`src/rtl/mem_port_arbiter.sv`:
```
// mem_port_arbiter: round-robin arbiter sharing one memory port among four requesters,
// driving a one-hot mux select and a valid/ready access with timeout.
module mem_port_arbiter #(
  parameter int CNT_W   = 8,
  parameter int TIMEOUT = 15
) (
  input  logic       clk,
  input  logic       rst_n,
  input  logic [3:0] req,
  input  logic       mem_ready,
  output logic [3:0] gnt,
  output logic       mem_valid,
  output logic [3:0] done,
  output logic [3:0] err,
  output logic       busy
);
  typedef enum logic [1:0] {IDLE, GRANT, ACCESS, FINISH} state_t;
  state_t state_q, state_d;
  logic [3:0] gnt_q, gnt_d, done_q, done_d, err_q, err_d, win;
  logic mem_valid_q, mem_valid_d, busy_q, busy_d;
  logic [CNT_W-1:0] cnt_q, cnt_d;
  logic [1:0] last_q, last_d, gnt_idx;
  // Scan from last+1 around to last; the lowest offset found wins.
  function automatic logic [3:0] rr_pick(input logic [3:0] r, input logic [1:0] last);
    logic [3:0] w;
    logic [1:0] k;
    w = '0;
    for (int i = 3; i >= 0; i--) begin
      k = last + 2'(i + 1);
      if (r[k]) w = 4'b0001 << k;
    end
    return w;
  endfunction
  assign gnt_idx = {gnt_q[3] | gnt_q[2], gnt_q[3] | gnt_q[1]};
  assign win = rr_pick(req & ~gnt_q, gnt_idx);
  always_comb begin
    state_d = state_q;
    gnt_d   = gnt_q;
    cnt_d   = cnt_q;
    last_d  = last_q;
    done_d  = '0;
    err_d   = '0;
    case (state_q)
      IDLE: if (|req) begin
        state_d = GRANT;
        gnt_d   = rr_pick(req, last_q);
      end
      GRANT: begin
        state_d = ACCESS;
        cnt_d   = '0;
      end
      ACCESS: if (mem_ready) begin
        state_d = FINISH;
        done_d  = gnt_q;
      end else if (cnt_q == CNT_W'(TIMEOUT - 1)) begin
        state_d = FINISH;
        err_d   = gnt_q;
      end else begin
        cnt_d = cnt_q + 1'b1;
      end
      default: begin
        last_d  = gnt_idx;
        gnt_d   = win;
        state_d = |win ? GRANT : IDLE;
      end
    endcase
    mem_valid_d = state_d == ACCESS;
    busy_d      = state_d != IDLE;
  end
  always_ff @(posedge clk or negedge rst_n) begin
    if (!rst_n) begin
      state_q     <= IDLE;
      gnt_q       <= '0;
      cnt_q       <= '0;
      last_q      <= 2'd3;
      done_q      <= '0;
      err_q       <= '0;
      mem_valid_q <= 1'b0;
      busy_q      <= 1'b0;
    end else begin
      state_q     <= state_d;
      gnt_q       <= gnt_d;
      cnt_q       <= cnt_d;
      last_q      <= last_d;
      done_q      <= done_d;
      err_q       <= err_d;
      mem_valid_q <= mem_valid_d;
      busy_q      <= busy_d;
    end
  end
  assign gnt       = gnt_q;
  assign mem_valid = mem_valid_q;
  assign done      = done_q;
  assign err       = err_q;
  assign busy      = busy_q;
endmodule

```
`config.mk`:
```
export PLATFORM = asap7
export DESIGN_NAME = mem_port_arbiter
export DESIGN_NICKNAME = d
export VERILOG_FILES = /design/src/rtl/mem_port_arbiter.sv
export SDC_FILE = /design/constraint.sdc
export NUM_CORES = 1
export LEC_CHECK = 0
export BUFFER_PORTS_ARGS = -buffer_cell BUFx3_ASAP7_75t_R
export CORE_UTILIZATION = 30
export CORNER = TC
export DETAILED_ROUTE_END_ITERATION = 6
export GPL_TIMING_DRIVEN = 0
export HOLD_SLACK_MARGIN = 5.0
export PLACE_DENSITY = 0.59
export SKIP_LAST_GASP = 1
export SLEW_MARGIN = 10
export SYNTH_ARGS = -nofsm -noshare
export SYNTH_HDL_FRONTEND = slang
export SYNTH_SLANG_ARGS = --single-unit
```
`constraint.sdc`:
```
# times in ps, capacitances in fF
create_clock -name clk -period 330 [get_ports clk]
set_clock_uncertainty 20 [all_clocks]
set_input_delay 66 -clock clk [delete_from_list [all_inputs] [get_ports clk]]
set_output_delay 66 -clock clk [all_outputs]
set_load 2 [all_outputs]
```
==> results of run 1 <==
metrics by stage:
step | hold WS (ps) | setup TNS (ps) | util | power [mW] | std cells
floorplan | 19.3 | 0 | - | 0.473 | 220
global placement | 52.9 | -3.01 | 0.370 | 0.532 | 305
detailed placement | 53.4 | -1.39 | 0.370 | 0.533 | 305
CTS | 9.44 | 0 | 0.378 | 0.586 | 312
global route | 9.82 | 0 | 0.385 | 0.621 | 315
finish | 7.47 | 0 | 0.385 | 0.593 | 315
flip-flops by register name (all words and copies together), names as in the netlist:
signal     cells
gnt            4
last_q         2
done           4
err            4
mem_valid      1
state_q        2
cnt_q          8
busy           1
area by class of cell:
type	instances	share of cell area
sequential	26	0.313
clock buffer	4	0.0125
inverter	25	0.0352
multi-input combinational	134	0.446
tap	66	0.0611
timing repair buffer	25	0.0689
buffer	9	0.0273
tie	26	0.0361
placed cells by master, fill, tap and decap left out, drive strengths merged, types with 2 or more instances in the layout:
master	netlist	routed
AOI21	3	3
XOR2	3	3
TIEHI	1	26
OR2	4	4
OAI21	6	6
OA21	12	12
AO21	18	18
AND2	15	15
INV	25	25
OA211	4	4
AND5	2	2
AO221	2	2
DFFASRHQN	26	26
AO32	3	3
AND3	8	8
AND4	3	3
OR3	11	11
AO22	4	4
BUF	9	38
NAND2	15	15
NOR2	10	10
OR4	3	3
critical path, delay by kind of cell (launching register included):
kind / cells / cell delay [ps]
DFF: 1 / 65
xor gates and xnor gates: 1 / 36
and+or+nand+nor: 4 / 143
buffers and inverters: 2 / 43
power by group through the flow:
stage | Sequential, mW | Combinational [mW] | Clock [mW]
CTS | 0.141 | 0.396 | 0.0487
detailed placement | 0.144 | 0.389 | 0
floorplan | 0.141 | 0.332 | 0
finish | 0.139 | 0.407 | 0.0473
global route | 0.140 | 0.429 | 0.0509
global placement | 0.144 | 0.388 | 0
final timing paths:
| kind | start | endpoint | depth (start not counted) |
|---|---|---|---|
| worst max register to register | state_q[1] | cnt_q[3] | 7 |
| min in group clk | mem_ready | err[0] | 3 |
| worst min-delay path | rst_n | cnt_q[6] | 2 |
| worst min register to register | gnt[0] | err[0] | 1 |
| worst max-delay path | state_q[1] | cnt_q[3] | 7 |
| max in group asynchronous | rst_n | last_q[0] | 2 |
cell families (layout without fill, tap and decap cells):
group,Yosys count,after routing,synth area share
buffers and inverters,34,63,0.0763
flip-flops,26,26,0.385
other,1,26,0.00171
XOR/XNOR,3,3,0.0194
AO/OA/AOI/OAI,58,58,0.257
AND/OR/NAND/NOR,73,73,0.261
per-layer routing:
layer  wire (um)  global-route usage  vias to the layer above
M7             0                   0                        -
M6             0                   0                        0
M5            11              0.0137                        0
M4            44              0.0113                       10
M3           231              0.0956                       98
M2           198               0.117                     1046
M1             -                   -                      754
repair_timing:
action,in CTS,in global routing
setup endpoints to repair,1,1
hold endpoints to repair,26,0
resized for setup,1,3
setup buffers,2,3
hold buffers,1,0
pin swaps,1,0
==> reports/results.ini, run 1 <==
[timing]
fin_crit_sh=0.980
relSlewSlack=0.732
max_freq_mhz=3090
setup_slack_ps=6.70
worst_slew_pin_slew_ps=85.8
final_hold_viol_count=0
setup-violations-final=0
drv_slew=0
layout_min_cycle_time_ps=323
rsz0062_at_grt=no

[synthesis]
synth.largest_area_cell=DFFASRHQNx1
synthArstFlopShare=1.00
yosys_warnings=1
synthFlopType=DFFASRHQNx1
syn_area_per_cell_sq_um=0.131
yosys-top-cells-area=DFFASRHQNx1, AO21x1, AND2x2, NAND2x1, OA21x2
yosysSeqAreaShare=0.385
synthCells=195
synth_cell_types=36
ys_ff_latch=26
syn-cell-area_sq_um=25.6
synth_top_area_share=0.385
synth_common_cells=DFFASRHQNx1, INVx1, AO21x1
synth.most_common_cell=DFFASRHQNx1

[floorplan]
rows=33
core_sq_um=81.8
die_x_um=11.2
die_area_sq_um=126
start_util=0.313
io_pins=21
dieHeight_um=11.2

[worst_setup_path]
rrSetupSlack_ps=7
crit_type=reg -> reg
endpoint_kind=register
critPathSlowestCell=DFFASRHQNx1
cp_cell_sequence=BUFx4f > INVx2 > AND3x4 > OR3x2 > OR4x1 > XOR2x2 > AND2x2
cp_slowest_stage_delay_ps=65
worstPathMaxFanout=7
crit_required_ps=347
critPathArrivalTime_ps=340
startpoint_type=register

[detailed_routing]
drc=0
drt_first_pass_iters=3
wl_per_cell_um=1.54
vias_per_cell=6.06
drt_wl_total_um=486
drt-initial-drc-count=42
vias=1908
ant_nets=0

[place]
place.gp.congestion=0.538
dpl.hpwl_um=364
place_ws_ps=-1.39
port_buffers=19
placed_cell_area_sq_um=30.3

[clock_tree]
numCtsBuffers=3
clk_pin_slew_ps=44
cts_tree=done
root_buffer=BUFx2
clockBufferDepth=2
htree_levels=1
cts_sinks=26
clk_latency_ps=50

[outcome]
outcome=finished clean

[final_layout]
seq_area_sq_um=9.86
drive_above_1_share=0.333
final_area_sq_um=31.5
syn_to_final_growth_pct=23.0
fillCellCount=438
final_nets=257
multi_input_area_sq_um=14.1
antenna_cells=0

[global_route]
grt_pass1_wl_um=802
grt_pass1_vias=1740
grt_max_degree=27
grt_use_total=0.0488
overflow=0

[power]
power.share.combinational=0.686
clock_power_share=0.080
vdd_drop_max_mv=3.47
switching_share=0.431
power_leakage_nw=21.6
power.switching_mw=0.256
p_int_mw=0.338
powerDensity_mw_per_mm2=18800
power_frac_seq=0.234

[flow_run]
maxCapViolCount=0

[hold_path]
hold_path.class=in -> async

(Power assumes the default switching activity.)
==> inputs of run 2 (changes only) <==
--- a/config.mk
+++ b/config.mk
@@ -5,6 +5,7 @@
 export SDC_FILE = /design/constraint.sdc
 export NUM_CORES = 1
 export LEC_CHECK = 0
+export ABC_AREA = 1
 export BUFFER_PORTS_ARGS = -buffer_cell BUFx3_ASAP7_75t_R
 export CORE_UTILIZATION = 30
 export CORNER = TC
@@ -12,6 +13,7 @@
 export GPL_TIMING_DRIVEN = 0
 export HOLD_SLACK_MARGIN = 5.0
 export PLACE_DENSITY = 0.59
+export RECOVER_POWER = 50
 export SKIP_LAST_GASP = 1
 export SLEW_MARGIN = 10
 export SYNTH_ARGS = -nofsm -noshare
==> run 2 against run 1 <==
Compared with the run above:
- the run now ends with negative setup slack unresolved
- critical path depth increased by 3
- register-to-register slack got worse by 11 ps
- count of clock-buffer cells in the layout fell by 1
- maximum frequency shrank 3.3%
- area after synthesis is 25% higher
- critical endpoint is now busy
==> reports/results.ini, run 2 <==
[floorplan]
die_x_um=12.4  ; +9.9%
dieHeight_um=12.4  ; +9.9%
rows=38  ; +15%
die_area_sq_um=153  ; +21%
io_pins=21  ; unchanged
start_util=0.304  ; -0.00939
core_sq_um=106  ; +29%

[synthesis]
synthFlopType=DFFASRHQNx1
synthArstFlopShare=1.00  ; unchanged
synth_common_cells=INVx1, NAND2x1, NOR2x1
yosys_warnings=1  ; unchanged
syn_area_per_cell_sq_um=0.122  ; -6.9%
syn-cell-area_sq_um=32.1  ; +25%
ys_ff_latch=26  ; unchanged
synth_top_area_share=0.307  ; -0.0782
synth.largest_area_cell=DFFASRHQNx1
synth.most_common_cell=INVx1
yosysSeqAreaShare=0.307  ; -0.0782
yosys-top-cells-area=DFFASRHQNx1, NAND2x1, AOI21x1, NOR2x1, OAI21x1
synthCells=263  ; +35%
synth_cell_types=31  ; -14%

[timing]
setup_slack_ps=-4.22  ; -10.9 ps
relSlewSlack=0.644  ; -0.0881
final_hold_viol_count=0  ; unchanged
rsz0062_at_grt=yes
worst_slew_pin_slew_ps=114  ; +28.2 ps
tns_ps=-4.22  ; -4.22 ps
fin_crit_sh=1.01  ; +0.0331
setup-violations-final=1  ; +1
layout_min_cycle_time_ps=334  ; +10.9 ps
drv_slew=0  ; unchanged
max_freq_mhz=2990  ; -3.3%

[final_layout]
multi_input_area_sq_um=19.5  ; +38%
drive_above_1_share=0.269  ; -0.0645
mostFrequentLayoutCells=INVx1, NAND2x1, BUFx3, NOR2x1
fillCellCount=539  ; +23%
syn_to_final_growth_pct=22.6
largest_reg_flops=8  ; unchanged
top_register=cnt_q
final_nets=340  ; +32%
seq_area_sq_um=9.86  ; unchanged
antenna_cells=0  ; unchanged

[detailed_routing]
drt_first_pass_iters=3  ; unchanged
drt-initial-drc-count=73  ; +74%
drc=0  ; unchanged
vias_per_cell=5.71  ; -5.8%
drt_wl_total_um=586  ; +21%
wl_per_cell_um=1.44  ; -6.7%
ant_nets=0  ; unchanged
vias=2322  ; +22%

[global_route]
grt_max_degree=27  ; unchanged
grt_use_m4=0.00582  ; -0.00548
grtUsagem2=0.118  ; +0.00100
use_m3=0.106  ; +0.0102
grt_pass1_vias=2187  ; +26%
overflow=0  ; unchanged
busiest_layer=M2
grt_pass1_wl_um=1020  ; +27%
grt_use_total=0.0498  ; +0.00101

[power]
p_total_mw=0.859  ; +45%
powerDensity_mw_per_mm2=21800  ; +16%
vdd_drop_max_mv=5.14  ; +48%
power_leakage_nw=27.5  ; +28%

[worst_setup_path]
critPathSlowestCell=DFFASRHQNx1
critPathArrivalTime_ps=344  ; +4 ps
crit_required_ps=339  ; -7 ps
crit_type=reg -> reg
endpoint_kind=register
crit_path_frequent_cell=NAND3x1
startpoint_type=register
cp_cell_sequence=BUFx12 > NAND2x2 > XNOR2x2 > BUFx3 > NAND2x1 > AOI21x1 > NOR2x1 > NAND3x1 > OAI21x1 > NAND3x1
cp_slowest_stage_delay_ps=67  ; +2 ps
worstPathMaxFanout=7  ; unchanged

[clock_tree]
root_buffer=BUFx2
htree_levels=1  ; unchanged
clk_latency_ps=48  ; -2 ps
clk_pin_slew_ps=39  ; -5 ps
cts_tree=done
numCtsBuffers=3  ; unchanged
cts_sinks=26  ; unchanged
clockBufferDepth=2  ; unchanged

[place]
port_buffers=18  ; -1
place.gp.congestion=0.540  ; +0.45%
dpl.hpwl_um=467  ; +28%
place_ws_ps=-15.4  ; -14.0 ps

[hold_path]
hold_path.class=in -> async

[flow_run]
maxCapViolCount=0  ; unchanged

[outcome]
outcome=finished, violations left
violations=negative setup slack

## run 2: cell count changes in the layout (fill, tap and decap cells not counted), sizes merged, moves of 5 or more
cell and change:
OAI21 +11, OR3 -9, BUF +13, NAND3 +6, NOR2 +20, INV +18, OA21 -7, AND2 -5
AOI21 +22, NAND2 +29
## run 2: timing repair
action,in CTS,in global routing
pin swaps,4,15
setup buffers,11,10
cloned,0,0
hold endpoints to repair,24,0
hold buffers,1,0
setup endpoints to repair,5,7
gates resized for setup,1,6
## run 2: worst max-delay path: cells and delay by family, from the launching register on
family	cells	cell delay, ps
AO/OA/AOI/OAI	2	33
flip-flops	1	67
AND/OR/NAND/NOR	5	97
buffers and inverters	2	55
XOR/XNOR	1	39
## run 2: per-layer routing
| layer | wire [um] | vias to the layer above |
|---|---|---|
| M1 | - | 950 |
| M2 | 233 | 1286 |
| M3 | 307 | 74 |
| M4 | 32 | 12 |
| M5 | 13 | 0 |
| M6 | 0 | 0 |
| M7 | 0 | - |
## run 2: layout make-up
class                           count  share of cell area
Buffer                              8              0.0240
Multi-Input combinational cell    185               0.494
Tie cell                           26              0.0288
Tap cell                           76              0.0562
Inverter                           43              0.0499
Sequential cell                    26               0.250
Clock buffer                        3             0.00555
Timing Repair Buffer               40              0.0917
## run 2: worst paths after layout
path | start | end | slack, ps | cells after the start
max reg2reg | gnt[3] | busy | -4 | 10
max in group asynchronous | rst_n | last_q[0] | 207 | 2
max | gnt[3] | busy | -4 | 10
min reg2reg | gnt[0] | done[0] | 49 | 1
min in group clk | mem_ready | state_q[0] | 28 | 3
min | rst_n | cnt_q[4] | 22 | 2
## run 2: logic make-up (layout without fill, tap and decap cells)
group / after synthesis / after routing / synth area share
other: 1 / 26 / 0.00136
buffers and inverters: 51 / 94 / 0.0902
XOR/XNOR: 6 / 6 / 0.0299
AND/OR/NAND/NOR: 109 / 109 / 0.331
flip-flops: 26 / 26 / 0.307
AO/OA/AOI/OAI: 70 / 70 / 0.241
## run 2: metrics by stage
| step | instance area (sq um) | hold WS [ps] | util | cells |
|---|---|---|---|---|
| floorplan | 33.2 | 19.3 | - | 288 |
| global placement | 37.0 | 53.2 | 0.350 | 382 |
| detailed placement | 37.0 | 53.9 | 0.350 | 382 |
| CTS | 38.4 | 10.7 | 0.363 | 397 |
| global route | 39.4 | 22.1 | 0.373 | 407 |
| finish | 39.4 | 22.4 | 0.373 | 407 |
## run 2: where the power goes
part           internal [mW]  leakage [nW]  switching [mW]  total, mW
Clock                0.00956         0.205          0.0250     0.0346
Combinational          0.287          23.2           0.413      0.701
Sequential             0.108          4.07          0.0159      0.124
Total                  0.405          27.5           0.454      0.859
==> inputs of run 3 (changes only) <==
--- a/config.mk
+++ b/config.mk
@@ -14,6 +14,7 @@
 export HOLD_SLACK_MARGIN = 5.0
 export PLACE_DENSITY = 0.59
 export RECOVER_POWER = 50
+export REMOVE_ABC_BUFFERS = 1
 export SKIP_LAST_GASP = 1
 export SLEW_MARGIN = 10
 export SYNTH_ARGS = -nofsm -noshare
==> run 3 against run 2 <==
Compared with the run above:
- the flow still finishes with violations (negative setup slack)
- combinational power is 1% lower
- routed wire length is 4.4% higher
- critical path depth stayed put
- cell count is 1.2% higher
- critical endpoint unchanged
- largest cell class unchanged
==> reports/results.ini, run 3 (synthesis gave the netlist of run 2 again) <==
[outcome]
outcome=finished, violations left
violations=negative setup slack

[timing]
tns_ps=-0.584  ; +3.64 ps
drv_slew=0  ; unchanged
max_freq_mhz=3020  ; +1.1%
setup-violations-final=1  ; unchanged
fin_crit_sh=1.00  ; -0.0110
rsz0062_at_grt=yes
worst_slew_pin_slew_ps=117  ; +2.61 ps
relSlewSlack=0.636  ; -0.00815
final_hold_viol_count=0  ; unchanged
layout_min_cycle_time_ps=331  ; -3.64 ps
setup_slack_ps=-0.584  ; +3.64 ps
whs_ps=20.0  ; -2.40 ps

[final_layout]
final_common_cell=BUFx3
stdcell_count=412  ; +1.2%
seq_area_sq_um=9.86  ; unchanged
multi_input_area_sq_um=19.5  ; about the same
syn_to_final_growth_pct=23.8
largest_reg_flops=8  ; unchanged
fillCellCount=547  ; +1.5%
drive_above_1_share=0.277  ; +0.00790
final_nets=344  ; +1.2%
antenna_cells=0  ; unchanged
mostFrequentLayoutCells=BUFx3, INVx1, NAND2x1, NOR2x1
top_register=cnt_q

[clock_tree]
numCtsBuffers=3  ; unchanged
clk_pin_slew_ps=43  ; +4 ps
cts_sinks=26  ; unchanged
clk_latency_ps=51  ; +2 ps
cts_tree=done
root_buffer=BUFx2
clockBufferDepth=2  ; unchanged
htree_levels=1  ; unchanged

[detailed_routing]
drt-initial-drc-count=34  ; -53%
ant_nets=0  ; unchanged
drc=0  ; unchanged
vias=2301  ; -0.90%
drt_first_pass_iters=3  ; unchanged
drt_wl_total_um=612  ; +4.4%
wl_per_cell_um=1.49  ; +3.2%
m4_wirelength_um=38  ; +19%
vias_per_cell=5.58  ; -2.1%
m2_length_um=231  ; -0.86%
wl_m3_um=330  ; +7.5%

[place]
port_buffers=20  ; +2
place.gp.congestion=0.514  ; -4.8%
place_inst=376  ; -1.6%
dpl.hpwl_um=455  ; -2.6%

[worst_setup_path]
crit_required_ps=341  ; +2 ps
startpoint_type=register
worstPathMaxFanout=7  ; unchanged
crit_type=reg -> reg
critPathArrivalTime_ps=342  ; -2 ps
endpoint_kind=register

[power]
power.switching_mw=0.458  ; +0.93%
powerDensity_mw_per_mm2=21900  ; +0.33%
p_int_mw=0.412  ; +1.6%
vdd_drop_max_mv=5.26  ; +2.3%
power_leakage_nw=27.9  ; +1.6%
power_frac_seq=0.149  ; +0.004
clock_power_share=0.054  ; +0.014
power.share.combinational=0.797  ; -0.018
switching_share=0.527  ; -0.00170

[global_route]
grt_pass1_vias=2243  ; +2.6%
grt_pass1_wl_um=1020  ; +0.20%
grt_max_degree=27  ; unchanged
overflow=0  ; unchanged
grt_use_total=0.0496  ; -0.000216

[floorplan]
die_x_um=12.4  ; unchanged
io_pins=21  ; unchanged
die_area_sq_um=153  ; unchanged
core_sq_um=106  ; unchanged
rows=38  ; unchanged
dieHeight_um=12.4  ; unchanged
start_util=0.304  ; unchanged

[flow_run]
maxCapViolCount=0  ; unchanged

[hold_path]
hold_path.class=in -> async

## run 3: stage by stage
step | setup WS (ps) | utilization | total power, mW | area [sq um]
2_1_floorplan | -33.7 | - | 0.635 | 32.3
3_3_place_gp | -62.7 | 0.342 | 0.711 | 36.2
3_5_place_dp | -64.3 | 0.342 | 0.714 | 36.2
4_1_cts | -4.45 | 0.362 | 0.821 | 38.4
5_1_grt | -8.71 | 0.376 | 0.909 | 39.8
6_report | -0.584 | 0.376 | 0.870 | 39.8
## run 3: layout make-up
cell class	instances	area share
Multi-Input combinational cell	185	0.490
Sequential cell	26	0.248
Tap cell	76	0.0557
Clock buffer	4	0.00989
Tie cell	26	0.0286
Timing Repair Buffer	52	0.119
Inverter	43	0.0491
## run 3: final timing paths
check                           startpoint          to  slack (ps)  cells past startpoint
min in group clk                 mem_ready  state_q[0]          21                      3
worst max-delay path                gnt[1]        busy        -0.6                     10
worst min register to register      gnt[0]     done[0]          50                      1
worst max register to register      gnt[1]        busy        -0.6                     10
worst min-delay path                 rst_n    cnt_q[7]          20                      2
max in group asynchronous            rst_n   last_q[0]         209                      2
## run 3: worst max-delay path: stages, from the launching register on
cell	delay [ps]
DFFASRHQNx1	78
BUFx3	32
AND2x4	28
OAI21x1	27
NAND2x2	19
BUFx3	22
AOI21x1	13
AOI21x1	15
NAND3x1	20
OAI21x1	18
NAND3x1	17
## run 3: layer usage
metal,share of wire,vias to the layer above,track usage
M1,-,959,-
M4,0.062,12,0.00582
M6,0,0,0
M7,0,-,0
M3,0.54,82,0.112
M2,0.38,1248,0.110
M5,0.018,0,0.0104
## run 3: what timing repair did
action / CTS / global route
gates resized for setup: 1 / 10
hold endpoints to repair: 24 / 0
setup buffers: 18 / 13
hold buffers: 1 / 0
pin swaps: 2 / 11
setup endpoints to repair: 13 / 11
## run 3: power groups by stage
| stage | logic (mW) | clock network, mW | registers (mW) |
|---|---|---|---|
| 6_report | 0.693 | 0.0473 | 0.130 |
| 3_3_place_gp | 0.545 | 0 | 0.166 |
| 2_1_floorplan | 0.476 | 0 | 0.158 |
| 5_1_grt | 0.727 | 0.0508 | 0.131 |
| 4_1_cts | 0.643 | 0.0479 | 0.130 |
| 3_5_place_dp | 0.547 | 0 | 0.166 |
